==> config.mk <==
export PLATFORM = asap7
export DESIGN_NAME = rgb_stream_arbiter_flat
export DESIGN_NICKNAME = d
export VERILOG_FILES = /design/src/rtl/rgb_stream_arbiter_if.sv /design/src/rtl/rgb_stream_arbiter.sv /design/src/flat_wrapper.sv
export SDC_FILE = /design/constraint.sdc
export NUM_CORES = 1
export LEC_CHECK = 0
export BUFFER_PORTS_ARGS = -buffer_cell BUFx2_ASAP7_75t_R
export CAP_MARGIN = 25
export CORE_UTILIZATION = 49
export CORNER = TC
export CTS_CLUSTER_SIZE = 28
export DETAILED_ROUTE_END_ITERATION = 8
export PLACE_DENSITY = 0.86
export SLEW_MARGIN = 20
export SYNTH_ARGS = -nofsm -noshare
export SYNTH_HDL_FRONTEND = slang
export SYNTH_SLANG_ARGS = --single-unit
==> constraint.sdc <==
# times in ps, capacitances in fF
create_clock -name clk -period 690 [get_ports clk]
set_input_delay 69 -clock clk [delete_from_list [all_inputs] [get_ports clk]]
set_output_delay 69 -clock clk [all_outputs]
set_load 0.5 [all_outputs]
==> src/rtl/rgb_stream_arbiter_if.sv <==
// Handshake bundle for rgb_stream_arbiter: two pixel sources in, one registered stream out.
// master: the environment (sources and downstream sink). slave: the arbiter.
interface rgb_stream_arbiter_if #(
  parameter int DATA_W = 8
);
  logic              in0_valid;
  logic              in0_ready;
  logic              in0_last;
  logic [DATA_W-1:0] in0_r;
  logic [DATA_W-1:0] in0_g;
  logic [DATA_W-1:0] in0_b;

  logic              in1_valid;
  logic              in1_ready;
  logic              in1_last;
  logic [DATA_W-1:0] in1_r;
  logic [DATA_W-1:0] in1_g;
  logic [DATA_W-1:0] in1_b;

  logic              out_valid;
  logic              out_ready;
  logic              out_last;
  logic              out_src;
  logic [DATA_W-1:0] out_r;
  logic [DATA_W-1:0] out_g;
  logic [DATA_W-1:0] out_b;

  modport master (
    output in0_valid, in0_last, in0_r, in0_g, in0_b,
    input  in0_ready,
    output in1_valid, in1_last, in1_r, in1_g, in1_b,
    input  in1_ready,
    input  out_valid, out_last, out_src, out_r, out_g, out_b,
    output out_ready
  );

  modport slave (
    input  in0_valid, in0_last, in0_r, in0_g, in0_b,
    output in0_ready,
    input  in1_valid, in1_last, in1_r, in1_g, in1_b,
    output in1_ready,
    output out_valid, out_last, out_src, out_r, out_g, out_b,
    input  out_ready
  );
endinterface

==> src/rtl/rgb_stream_arbiter.sv <==
// Packet-aware two-source round-robin arbiter feeding one registered RGB output stage.
// Optional grant statistics counters: define RGB_STREAM_ARBITER_STATS_EN.
//
// state | meaning
// IDLE  | no packet in flight; grant follows valids, prio breaks ties
// LOCK0 | source 0 owns the output until its last beat is accepted
// LOCK1 | source 1 owns the output until its last beat is accepted
module rgb_stream_arbiter #(
  parameter int DATA_W    = 8,
  parameter bit INIT_PRIO = 1'b0
) (
  input  logic                  clk,
  input  logic                  reset,
  rgb_stream_arbiter_if.slave   bus,
  output logic [15:0]           gnt_cnt0,
  output logic [15:0]           gnt_cnt1
);

  typedef enum logic [1:0] {IDLE, LOCK0, LOCK1} state_t;

  state_t            state;
  state_t            state_nxt;
  logic              prio;
  logic              prio_nxt;
  logic              can_load;
  logic              grant;
  logic              in0_rdy;
  logic              in1_rdy;
  logic              accept;
  logic              acc_last;
  logic [DATA_W-1:0] sel_r;
  logic [DATA_W-1:0] sel_g;
  logic [DATA_W-1:0] sel_b;

  logic              out_valid_q;
  logic              out_last_q;
  logic              out_src_q;
  logic [DATA_W-1:0] out_r_q;
  logic [DATA_W-1:0] out_g_q;
  logic [DATA_W-1:0] out_b_q;

  // State and round-robin priority registers
  always_ff @(posedge clk) begin
    if (reset) begin
      state <= IDLE;
      prio  <= INIT_PRIO;
    end else begin
      state <= state_nxt;
      prio  <= prio_nxt;
    end
  end

  // Grant selection, ready generation and next-state decode
  always_comb begin
    can_load  = ~out_valid_q | bus.out_ready;
    grant     = 1'b0;
    state_nxt = state;
    prio_nxt  = prio;
    case (state)
      // A lone requester wins outright; a tie (or no request) goes to prio.
      IDLE:    grant = (bus.in0_valid ^ bus.in1_valid) ? bus.in1_valid : prio;
      LOCK0:   grant = 1'b0;
      LOCK1:   grant = 1'b1;
      default: grant = 1'b0;
    endcase
    in0_rdy  = can_load & ~grant;
    in1_rdy  = can_load & grant;
    accept   = grant ? (bus.in1_valid & in1_rdy) : (bus.in0_valid & in0_rdy);
    acc_last = grant ? bus.in1_last : bus.in0_last;
    sel_r    = grant ? bus.in1_r : bus.in0_r;
    sel_g    = grant ? bus.in1_g : bus.in0_g;
    sel_b    = grant ? bus.in1_b : bus.in0_b;
    if (accept) begin
      if (acc_last) begin
        // Packet done: hand priority to the other source, re-arbitrate next cycle.
        state_nxt = IDLE;
        prio_nxt  = ~grant;
      end else begin
        state_nxt = grant ? LOCK1 : LOCK0;
      end
    end
  end

  // Output register: load on accept, drain to empty when free, hold under backpressure
  always_ff @(posedge clk) begin
    if (reset) begin
      out_valid_q <= 1'b0;
      out_last_q  <= 1'b0;
      out_src_q   <= 1'b0;
      out_r_q     <= '0;
      out_g_q     <= '0;
      out_b_q     <= '0;
    end else if (accept) begin
      out_valid_q <= 1'b1;
      out_last_q  <= acc_last;
      out_src_q   <= grant;
      out_r_q     <= sel_r;
      out_g_q     <= sel_g;
      out_b_q     <= sel_b;
    end else if (can_load) begin
      out_valid_q <= 1'b0;
    end
  end

  assign bus.in0_ready = in0_rdy;
  assign bus.in1_ready = in1_rdy;
  assign bus.out_valid = out_valid_q;
  assign bus.out_last  = out_last_q;
  assign bus.out_src   = out_src_q;
  assign bus.out_r     = out_r_q;
  assign bus.out_g     = out_g_q;
  assign bus.out_b     = out_b_q;

`ifdef RGB_STREAM_ARBITER_STATS_EN
  logic [15:0] cnt0_q;
  logic [15:0] cnt1_q;

  // Completed-packet counters, wrapping at 16 bits
  always_ff @(posedge clk) begin
    if (reset) begin
      cnt0_q <= 16'd0;
      cnt1_q <= 16'd0;
    end else if (accept && acc_last) begin
      if (grant) cnt1_q <= cnt1_q + 16'd1;
      else       cnt0_q <= cnt0_q + 16'd1;
    end
  end

  assign gnt_cnt0 = cnt0_q;
  assign gnt_cnt1 = cnt1_q;
`else
  assign gnt_cnt0 = 16'd0;
  assign gnt_cnt1 = 16'd0;
`endif

endmodule
==> src/flat_wrapper.sv <==
// flat-port wrapper written by rule: the top's interface ports become plain ports
module rgb_stream_arbiter_flat 
#(
  parameter int DATA_W    = 8,
  parameter bit INIT_PRIO = 1'b0
)
  (clk, reset, gnt_cnt0, gnt_cnt1, bus_in0_valid, bus_in0_last, bus_in0_r, bus_in0_g, bus_in0_b, bus_in0_ready, bus_in1_valid, bus_in1_last, bus_in1_r, bus_in1_g, bus_in1_b, bus_in1_ready, bus_out_valid, bus_out_last, bus_out_src, bus_out_r, bus_out_g, bus_out_b, bus_out_ready);
  rgb_stream_arbiter_if #(.DATA_W(DATA_W)) bus_i ();
  input  logic clk;
  input  logic reset;
  output logic [15:0] gnt_cnt0;
  output logic [15:0] gnt_cnt1;
  input wire logic [$bits(bus_i.in0_valid)-1:0] bus_in0_valid;
  input wire logic [$bits(bus_i.in0_last)-1:0] bus_in0_last;
  input wire logic [$bits(bus_i.in0_r)-1:0] bus_in0_r;
  input wire logic [$bits(bus_i.in0_g)-1:0] bus_in0_g;
  input wire logic [$bits(bus_i.in0_b)-1:0] bus_in0_b;
  output wire logic [$bits(bus_i.in0_ready)-1:0] bus_in0_ready;
  input wire logic [$bits(bus_i.in1_valid)-1:0] bus_in1_valid;
  input wire logic [$bits(bus_i.in1_last)-1:0] bus_in1_last;
  input wire logic [$bits(bus_i.in1_r)-1:0] bus_in1_r;
  input wire logic [$bits(bus_i.in1_g)-1:0] bus_in1_g;
  input wire logic [$bits(bus_i.in1_b)-1:0] bus_in1_b;
  output wire logic [$bits(bus_i.in1_ready)-1:0] bus_in1_ready;
  output wire logic [$bits(bus_i.out_valid)-1:0] bus_out_valid;
  output wire logic [$bits(bus_i.out_last)-1:0] bus_out_last;
  output wire logic [$bits(bus_i.out_src)-1:0] bus_out_src;
  output wire logic [$bits(bus_i.out_r)-1:0] bus_out_r;
  output wire logic [$bits(bus_i.out_g)-1:0] bus_out_g;
  output wire logic [$bits(bus_i.out_b)-1:0] bus_out_b;
  input wire logic [$bits(bus_i.out_ready)-1:0] bus_out_ready;
  assign bus_i.in0_valid = bus_in0_valid;
  assign bus_i.in0_last = bus_in0_last;
  assign bus_i.in0_r = bus_in0_r;
  assign bus_i.in0_g = bus_in0_g;
  assign bus_i.in0_b = bus_in0_b;
  assign bus_in0_ready = bus_i.in0_ready;
  assign bus_i.in1_valid = bus_in1_valid;
  assign bus_i.in1_last = bus_in1_last;
  assign bus_i.in1_r = bus_in1_r;
  assign bus_i.in1_g = bus_in1_g;
  assign bus_i.in1_b = bus_in1_b;
  assign bus_in1_ready = bus_i.in1_ready;
  assign bus_out_valid = bus_i.out_valid;
  assign bus_out_last = bus_i.out_last;
  assign bus_out_src = bus_i.out_src;
  assign bus_out_r = bus_i.out_r;
  assign bus_out_g = bus_i.out_g;
  assign bus_out_b = bus_i.out_b;
  assign bus_i.out_ready = bus_out_ready;
  rgb_stream_arbiter #(.DATA_W(DATA_W), .INIT_PRIO(INIT_PRIO)) u_core (.clk(clk), .reset(reset), .bus(bus_i), .gnt_cnt0(gnt_cnt0), .gnt_cnt1(gnt_cnt1));
endmodule
==> flow_metrics.py, run 1 <==
metrics = {
    "setup_path": {
        "startpoint_type": "register",
        "crit_fanout": 29,
        "crit_type": "reg2out",
        "worstPathArrival_ps": 295,
        "end_kind": "output port",
        "slowest_stage": "AO21x1",
        "max_stage_delay_ps": 87,
        "path_cells": "INVx1 > AO21x1 > AND2x2 > BUFx2",
        "cp.required_ps": 621,
    },
    "finish": {
        "area_growth_pct": 23.2,
        "mostFrequentLayoutCells": "90 x BUFx2, 53 x OA21x2, 32 x INVx1, 32 x TIELOx1, 30 x DFFHQNx1",
        "final_common_cell": "BUFx2",
        "diodes": 0,
        "drive_above_1_share": 0.571,
        "fin_nets": 367,
    },
    "route": {
        "drc": 0,
        "dr.max_layer_used": "M5",
        "m4_wirelength_um": 62,
        "drt_wl_total_um": 561,
        "detail-route-antenna-nets": 0,
        "routed-via-count": 2074,
        "first_iter_violations": 23,
        "m3_length_um": 240,
        "wl_m2_um": 195,
        "routed_via_density": 5.70,
        "wire_per_inst_um": 1.54,
        "dr.pass1.iters": 4,
    },
    "clocking": {
        "cts_resized": 0,
        "clock_path_buffers": 2,
        "cts_hold_buf": 0,
        "cts_inserted_buffers": 5,
        "clock_sinks": 30,
        "cts_tree": "built",
        "clock_latency_ps": 49,
        "clk_pin_slew_ps": 27,
        "postCtsSetupRepairBufs": 0,
        "htree_levels": 2,
        "cts-root-buf": "BUFx2",
    },
    "timing": {
        "setup_viol": 0,
        "finalMaxSlewViolations": 0,
        "worstMarginPinSlew_ps": 211,
        "setup_slack_ps": 326,
        "period_needed_ps": 364,
        "final.setup.tns_ps": 0,
        "skew_ps": 3.76,
        "maxSlewHeadroom": 0.341,
        "finalHoldViolations": 0,
        "period_share": 0.528,
        "grt_setup_unrepaired": "no",
        "hold_slack_ps": 35.0,
        "fmax_mhz": 2750,
    },
    "yosys": {
        "ys_seq_area_frac": 0.339,
        "yosysUniqueCellTypes": 18,
        "ys_ff_latch": 30,
        "syn_area_um2": 25.8,
        "syn_inst": 235,
        "syn_avg_cell_area_um2": 0.110,
        "yosys_warnings": 1,
    },
    "placed_design": {
        "post-place-ws_ps": 333,
        "port_buffers": 83,
        "place_hpwl_um": 430,
        "gp_routability_congestion": 0.514,
    },
    "grt": {
        "grt_pass1_vias": 2097,
        "grt_pass1_wl_um": 898,
        "globalRouteTotalUtil": 0.0822,
        "overflow": 0,
        "grt_max_degree": 31,
    },
    "power_and_ir_drop": {
        "combPwrFrac": 0.404,
        "peakVddDrop_v": 0.00101,
        "p_sw_mw": 0.0452,
        "swShare": 0.295,
        "clock_power_share": 0.174,
        "seqPwrFrac": 0.422,
        "total_power_mw": 0.153,
        "leakagePower_nw": 25.8,
        "cellInternalPower_mw": 0.108,
        "power.density_mw_per_mm2": 4800,
    },
    "floorplan": {
        "die-area_um2": 85.8,
        "core_um2": 50.4,
        "num_rows": 26,
        "die_height_um": 9.26,
        "initial_core_util": 0.512,
        "io_pins": 116,
        "die_width_um": 9.26,
    },
    "status": {
        "status": "completed",
    },
    "flow_run": {
        "cap_violations": 0,
    },
    "hold_path": {
        "hold_path_class": "in2reg",
    },
}
## per-layer routing
metal,GRT usage,vias to the layer above
M7,0,-
M6,0,0
M5,0.0592,0
M4,0.0406,69
M3,0.151,169
M2,0.156,995
M1,-,841
## worst paths after layout
| kind | startpoint | to | slack (ps) | cells past startpoint |
|---|---|---|---|---|
| hold / removal | reset | u_core.bus.out_src | 35 | 2 |
| setup reg to reg | u_core.state[1] | u_core.bus.out_r[6] | 383 | 5 |
| setup / recovery | u_core.state[0] | bus_in0_ready | 326 | 4 |
| hold reg to reg | u_core.prio | u_core.prio | 73 | 2 |
## logic make-up (layout without fill, tap and decap cells)
| family | after synthesis | after routing | synth area share |
|---|---|---|---|
| other cells | 1 | 32 | 0.00169 |
| flops | 30 | 30 | 0.339 |
| simple gates | 42 | 42 | 0.144 |
| fa+ha+maj | 1 | 1 | 0.00508 |
| compound gates | 84 | 84 | 0.318 |
| buf+inv | 77 | 123 | 0.192 |
## final cells by class
cell class,instances,area [µm²]
Fill cell,321,18.6
Inverter,32,1.40
Clock buffer,7,0.510
Sequential cell,30,8.75
Multi-Input combinational cell,127,12.1
Tap cell,52,1.52
Tie cell,32,1.40
Timing Repair Buffer,84,6.20
## power by group through the flow
stage | Combinational (mW) | Clock (mW) | Sequential (mW)
after floorplan | 0.0507 | 0 | 0.0664
after detailed placement | 0.0617 | 0 | 0.0667
final | 0.0617 | 0.0267 | 0.0645
after CTS | 0.0619 | 0.0269 | 0.0646
after global routing | 0.0652 | 0.0287 | 0.0648
after global placement | 0.0603 | 0 | 0.0666
## stage by stage
stage | area [µm²] | cells | utilization
floorplan | 27.2 | 266 | -
global placement | 31.2 | 356 | 0.619
detailed placement | 31.3 | 357 | 0.621
CTS | 31.8 | 364 | 0.632
global route | 31.8 | 364 | 0.632
finish | 31.8 | 364 | 0.632
## state kept, by name (all words and copies together), names as in the netlist
register              cells
u_core.bus.out_valid      1
u_core.prio               1
u_core.bus.out_b          8
u_core.bus.out_last       1
u_core.bus.out_src        1
u_core.bus.out_g          8
u_core.bus.out_r          8
u_core.state              2
## Yosys cell counts
cell type | instances | area share
OA21x2 | 53 | 0.21
BUFx2 | 37 | 0.10
INVx1 | 32 | 0.054
DFFHQNx1 | 30 | 0.34
AND2x2 | 28 | 0.095
AO21x1 | 28 | 0.095
BUFx3 | 5 | 0.017
NAND2x1 | 5 | 0.017
BUFx6f | 3 | 0.017
NOR2x1 | 3 | 0.010
OR2x2 | 2 | 0.0068
OR3x1 | 2 | 0.0068
OR4x2 | 2 | 0.0090
AO32x1 | 1 | 0.0045
AOI21x1 | 1 | 0.0045
MAJx2 | 1 | 0.0051
OA211x2 | 1 | 0.0045
TIELOx1 | 1 | 0.0017
## worst max-delay path: cells and delay by family (launching register included)
kind	cells	cell delay (ps)
compound gates	1	87
simple gates	1	52
buf+inv	2	39
flops	1	68
Power figures use the tool's default switching activity.
==> run 2: changes to the inputs <==
--- a/config.mk
+++ b/config.mk
@@ -5,13 +5,14 @@
 export SDC_FILE = /design/constraint.sdc
 export NUM_CORES = 1
 export LEC_CHECK = 0
+export ABC_AREA = 1
 export BUFFER_PORTS_ARGS = -buffer_cell BUFx2_ASAP7_75t_R
 export CAP_MARGIN = 25
-export CORE_UTILIZATION = 49
+export CORE_UTILIZATION = 48
 export CORNER = TC
 export CTS_CLUSTER_SIZE = 28
 export DETAILED_ROUTE_END_ITERATION = 8
-export PLACE_DENSITY = 0.86
+export PLACE_DENSITY = 0.83
 export SLEW_MARGIN = 20
 export SYNTH_ARGS = -nofsm -noshare
 export SYNTH_HDL_FRONTEND = slang
==> constraint.sdc (replaced) <==
# times in ps, capacitances in fF
create_clock -name clk -period 380 [get_ports clk]
set_input_delay 38 -clock clk [delete_from_list [all_inputs] [get_ports clk]]
set_output_delay 38 -clock clk [all_outputs]
set_load 0.5 [all_outputs]
==> flow_metrics.py, run 2 <==
metrics = {
    "yosys": {
        "synth_area_leader_cell": "DFFHQNx1",
        "syn_avg_cell_area_um2": 0.103,
        "synthTopCellsByArea": "DFFHQNx1 30%, NAND2x1 15%, AOI21x1 12%, BUFx2 9.9%, INVx1 8.9%",
        "synth_top_area_share": 0.296,
        "async_reset_ff_frac": 0,
        "synth_xor_area_frac": 0,
        "synth_comb_area_leader": "simple AND/OR/NAND/NOR gates",
        "synth-main-ff-cell": "DFFHQNx1",
        "yosys.area_share.simple": 0.280,
        "syn_inst": 287,
        "yosysUniqueCellTypes": 19,
        "synth_compound_area_frac": 0.221,
        "syn_area_um2": 29.5,
        "yosys_warnings": 1,
        "ys_seq_area_frac": 0.296,
        "synthAdderAreaFrac": 0,
        "synth_common_cells": "60 x INVx1, 52 x NAND2x1, 40 x BUFx2",
        "ys_ff_latch": 30,
        "yosysMostFrequentCell": "INVx1",
    },
    "timing": {
        "finalHoldViolations": 0,
        "setup_viol": 0,
        "period_needed_ps": 322,
        "worstMarginPinSlew_ps": 178,
        "fmax_mhz": 3110,
        "hold_slack_ps": 22.6,
        "period_share": 0.847,
        "skew_ps": 3.62,
        "grt_setup_unrepaired": "no",
        "maxSlewHeadroom": 0.443,
        "finalMaxSlewViolations": 0,
        "final.setup.tns_ps": 0,
    },
    "setup_path": {
        "worstPathArrival_ps": 357,
        "crit_family": "simple AND/OR/NAND/NOR gates",
        "path_cells": "INVx1 > AOI21x1 > AOI21x1 > NAND3x1 > NAND2x2 > BUFx3 > NAND2x1 > AOI21x1",
        "crit_fanout": 17,
        "max_stage_delay_ps": 67,
        "end_kind": "register",
        "crit_top_cell": "AOI21x1",
        "crit_type": "reg2reg",
        "startpoint_type": "register",
        "crit_buf_inv": 2,
        "slowest_stage": "DFFHQNx1",
        "cp.required_ps": 415,
    },
    "clocking": {
        "htree_levels": 2,
        "cts_tree": "built",
        "cts-root-buf": "BUFx2",
        "clock_path_buffers": 2,
        "clock_sinks": 30,
        "cts_hold_buf": 0,
        "postCtsSetupRepairBufs": 0,
        "cts_inserted_buffers": 5,
        "clk_pin_slew_ps": 28,
        "cts_resized": 0,
        "clock_latency_ps": 49,
    },
    "route": {
        "first_iter_violations": 30,
        "wire_per_inst_um": 1.31,
        "routed_via_density": 5.24,
        "routed-via-count": 2227,
        "drt_wl_total_um": 557,
        "dr.pass1.iters": 3,
        "drc": 0,
        "detail-route-antenna-nets": 0,
    },
    "grt": {
        "grt_pass1_wl_um": 929,
        "grt_max_degree": 53,
        "globalRouteTotalUtil": 0.0730,
        "overflow": 0,
        "grt_pass1_vias": 2271,
    },
    "finish": {
        "design_area_um2": 36.4,
        "area_growth_pct": 23.3,
        "fin_nets": 423,
        "mostFrequentLayoutCells": "89 x BUFx2, 60 x INVx1, 52 x NAND2x1",
        "final_common_cell": "BUFx2",
        "post-route-util": 0.620,
        "stdcell_count": 425,
        "ff_latch_area_um2": 8.75,
        "diodes": 0,
        "multiInputGateArea_um2": 14.8,
        "n_fill_cell": 348,
        "drive_above_1_share": 0.271,
    },
    "floorplan": {
        "io_pins": 116,
        "core_um2": 58.8,
        "die_height_um": 9.84,
        "die-area_um2": 96.9,
        "initial_core_util": 0.502,
        "num_rows": 28,
        "die_width_um": 9.84,
    },
    "power_and_ir_drop": {
        "power.density_mw_per_mm2": 11800,
        "peakVddDrop_v": 0.00247,
        "leakagePower_nw": 27.6,
    },
    "flow_run": {
        "cap_violations": 0,
    },
    "placed_design": {
        "place_inst": 417,
        "place_hpwl_um": 446,
        "port_buffers": 83,
        "placed_area_um2": 35.7,
        "gp_routability_congestion": 0.510,
    },
    "status": {
        "status": "completed",
    },
    "hold_path": {
        "hold_path_class": "in2reg",
    },
}
-- run 2: changes by cell type in the layout (fill, tap and decap cells not counted), sizes merged, moves of 4 or more --
| cell | before | now |
|---|---|---|
| OA21 | 53 | 1 |
| BUF | 91 | 95 |
| AND2 | 28 | 1 |
| OAI21 | 0 | 4 |
| NOR2 | 3 | 31 |
| INV | 32 | 60 |
| NAND2 | 5 | 53 |
| AOI21 | 1 | 30 |
-- run 2: cell type report --
| type | instances | area share |
|---|---|---|
| multi-input combinational | 152 | 0.406 |
| sequential | 30 | 0.240 |
| timing repair buffer | 87 | 0.177 |
| inverter | 60 | 0.0721 |
| tap | 56 | 0.0448 |
| tie | 32 | 0.0384 |
| clock buffer | 8 | 0.0208 |
-- run 2: metrics by stage --
step	worst slack [ps]	power [mW]
2_1_floorplan	106	0.334
3_3_place_gp	72.7	0.371
3_5_place_dp	65.9	0.373
4_1_cts	58.6	0.434
5_1_grt	45.2	0.450
6_report	58.1	0.430
-- run 2: path summary, 6_finish.rpt --
check                                startpoint             endpoint  slack [ps]  cells past startpoint
worst min register to register  u_core.state[0]      u_core.state[0]          67                      1
worst min-delay path               bus_in0_last      u_core.state[0]          23                      4
worst max-delay path                u_core.prio  u_core.bus.out_b[3]          58                      8
worst max register to register      u_core.prio  u_core.bus.out_b[3]          58                      8
-- run 2: cells by family after synthesis --
family,count (synthesis)
flops,30
simple gates,90
buf+inv,104
other cells,1
compound gates,62
-- run 2: worst min-delay path: stages --
cell and delay [ps]:
BUFx2 14, NOR2x1 12, AOI21x1 13, AOI211x1 11
-- run 2: metal layers --
| metal | vias up | track usage | wire length (µm) |
|---|---|---|---|
| M1 | 952 | - | - |
| M2 | 1049 | 0.146 | 208 |
| M3 | 160 | 0.133 | 230 |
| M4 | 66 | 0.0433 | 71 |
| M5 | 0 | 0.0386 | 47 |
| M6 | 0 | 0 | 0 |
| M7 | - | 0 | 0 |
-- run 2: power breakdown --
group	internal [mW]	switching, mW	leakage, nW
combinational	0.0903	0.136	20.0
sequential	0.132	0.00817	6.72
clock	0.0317	0.0316	0.853
==> run 3: changes to the inputs <==
==> constraint.sdc (replaced) <==
# times in ps, capacitances in fF
create_clock -name clk -period 310 [get_ports clk]
set_input_delay 31 -clock clk [delete_from_list [all_inputs] [get_ports clk]]
set_output_delay 31 -clock clk [all_outputs]
set_load 0.5 [all_outputs]
==> flow_metrics.py, run 3 (synthesized netlist as in run 2, its figures left out) <==
metrics = {
    "timing": {
        "period_needed_ps": 290,
        "period_share": 0.934,
        "grt_setup_unrepaired": "no",
        "final.setup.tns_ps": 0,
        "skew_ps": 3.16,
        "finalHoldViolations": 0,
        "finalMaxSlewViolations": 0,
        "worstMarginPinSlew_ps": 127,
        "fmax_mhz": 3450,
        "setup_viol": 0,
        "maxSlewHeadroom": 0.605,
    },
    "grt": {
        "overflow": 0,
        "grt_max_degree": 31,
        "grt_pass1_wl_um": 998,
        "grt_pass1_vias": 2348,
        "globalRouteTotalUtil": 0.0795,
    },
    "floorplan": {
        "die_height_um": 9.84,
        "io_pins": 116,
        "core_um2": 58.8,
        "die-area_um2": 96.9,
        "initial_core_util": 0.502,
        "die_width_um": 9.84,
        "num_rows": 28,
    },
    "setup_path": {
        "startpoint_type": "register",
        "crit_fanout": 30,
        "end_kind": "output port",
        "cp.required_ps": 279,
        "reg2reg_slack_ps": 25,
        "worstPathArrival_ps": 259,
        "crit_type": "reg2out",
    },
    "finish": {
        "area_growth_pct": 23.8,
        "stdcell_count": 427,
        "diodes": 0,
        "mostFrequentLayoutCells": "90 x BUFx2, 60 x INVx1, 52 x NAND2x1",
        "fin_nets": 426,
        "final_common_cell": "BUFx2",
        "n_fill_cell": 361,
        "multiInputGateArea_um2": 14.8,
        "drive_above_1_share": 0.275,
        "ff_latch_area_um2": 8.75,
    },
    "power_and_ir_drop": {
        "total_power_mw": 0.521,
        "peakVddDrop_v": 0.00310,
        "leakagePower_nw": 27.8,
        "power.density_mw_per_mm2": 14200,
    },
    "route": {
        "drt_wl_total_um": 604,
        "drc": 0,
        "detail-route-antenna-nets": 0,
        "routed-via-count": 2307,
        "first_iter_violations": 19,
        "wire_per_inst_um": 1.41,
        "dr.pass1.iters": 3,
        "routed_via_density": 5.40,
    },
    "hold_path": {
        "hold_path_class": "in2reg",
    },
    "clocking": {
        "htree_levels": 2,
        "cts-root-buf": "BUFx2",
        "cts_inserted_buffers": 5,
        "clock_latency_ps": 49,
        "clock_sinks": 30,
        "postCtsSetupRepairBufs": 0,
        "cts_tree": "built",
        "clk_pin_slew_ps": 27,
        "clock_path_buffers": 2,
    },
    "placed_design": {
        "port_buffers": 83,
        "gp_routability_congestion": 0.519,
        "place_inst": 420,
        "place_hpwl_um": 506,
    },
    "flow_run": {
        "cap_violations": 0,
    },
    "status": {
        "status": "completed",
    },
}
## run 3: where the power goes
group          internal, mW  total (mW)  switching (mW)  leakage (nW)
clock                0.0228      0.0598          0.0371         0.477
combinational         0.117       0.288           0.171          20.6
sequential            0.162       0.173          0.0103          6.72
## run 3: metrics by stage
step / setup slack [ps] / util / instance area [µm²] / hold slack (ps)
2_1_floorplan: 36.0 / - / 30.9 / 52.4
3_3_place_gp: 37.4 / 0.613 / 36.0 / 68.0
3_5_place_dp: 30.6 / 0.613 / 36.0 / 67.8
4_1_cts: 8.81 / 0.622 / 36.6 / 15.0
5_1_grt: 7.57 / 0.622 / 36.6 / 14.4
6_report: 20.5 / 0.622 / 36.6 / 16.3
## run 3: what timing repair did
| item | CTS | global route |
|---|---|---|
| resized for setup | 0 | 2 |
| hold buffers | 0 | 0 |
| endpoints found under the setup margin | 0 | 1 |
## run 3: path summary, 6_finish.rpt
kind                    from  cells past startpoint                  end
max              u_core.prio                      5        bus_in1_ready
min             bus_in0_last                      4      u_core.state[0]
max reg2reg      u_core.prio                      8  u_core.bus.out_r[3]
min reg2reg  u_core.state[0]                      1      u_core.state[0]
## run 3: layer usage
| layer | up-vias | track usage | wire, µm |
|---|---|---|---|
| M1 | 957 | - | - |
| M2 | 1115 | 0.149 | 203 |
| M3 | 171 | 0.157 | 279 |
| M4 | 64 | 0.0429 | 70 |
| M5 | 0 | 0.0421 | 49 |
| M6 | 0 | 0 | 0 |
| M7 | - | 0 | 0 |
## run 3: layout make-up
type                       count  share of cell area
sequential                    30               0.239
inverter                      60              0.0717
tap                           56              0.0446
timing repair buffer          90               0.188
tie                           32              0.0383
clock buffer                   7              0.0139
multi-input combinational    152               0.405
## run 3: worst max-delay path, cell delays in order, from the launching register on
cell	delay, ps
DFFHQNx1	68
AOI21x1	18
OAI21x1	29
BUFx4f	46
NOR2x1	19
BUFx2	23
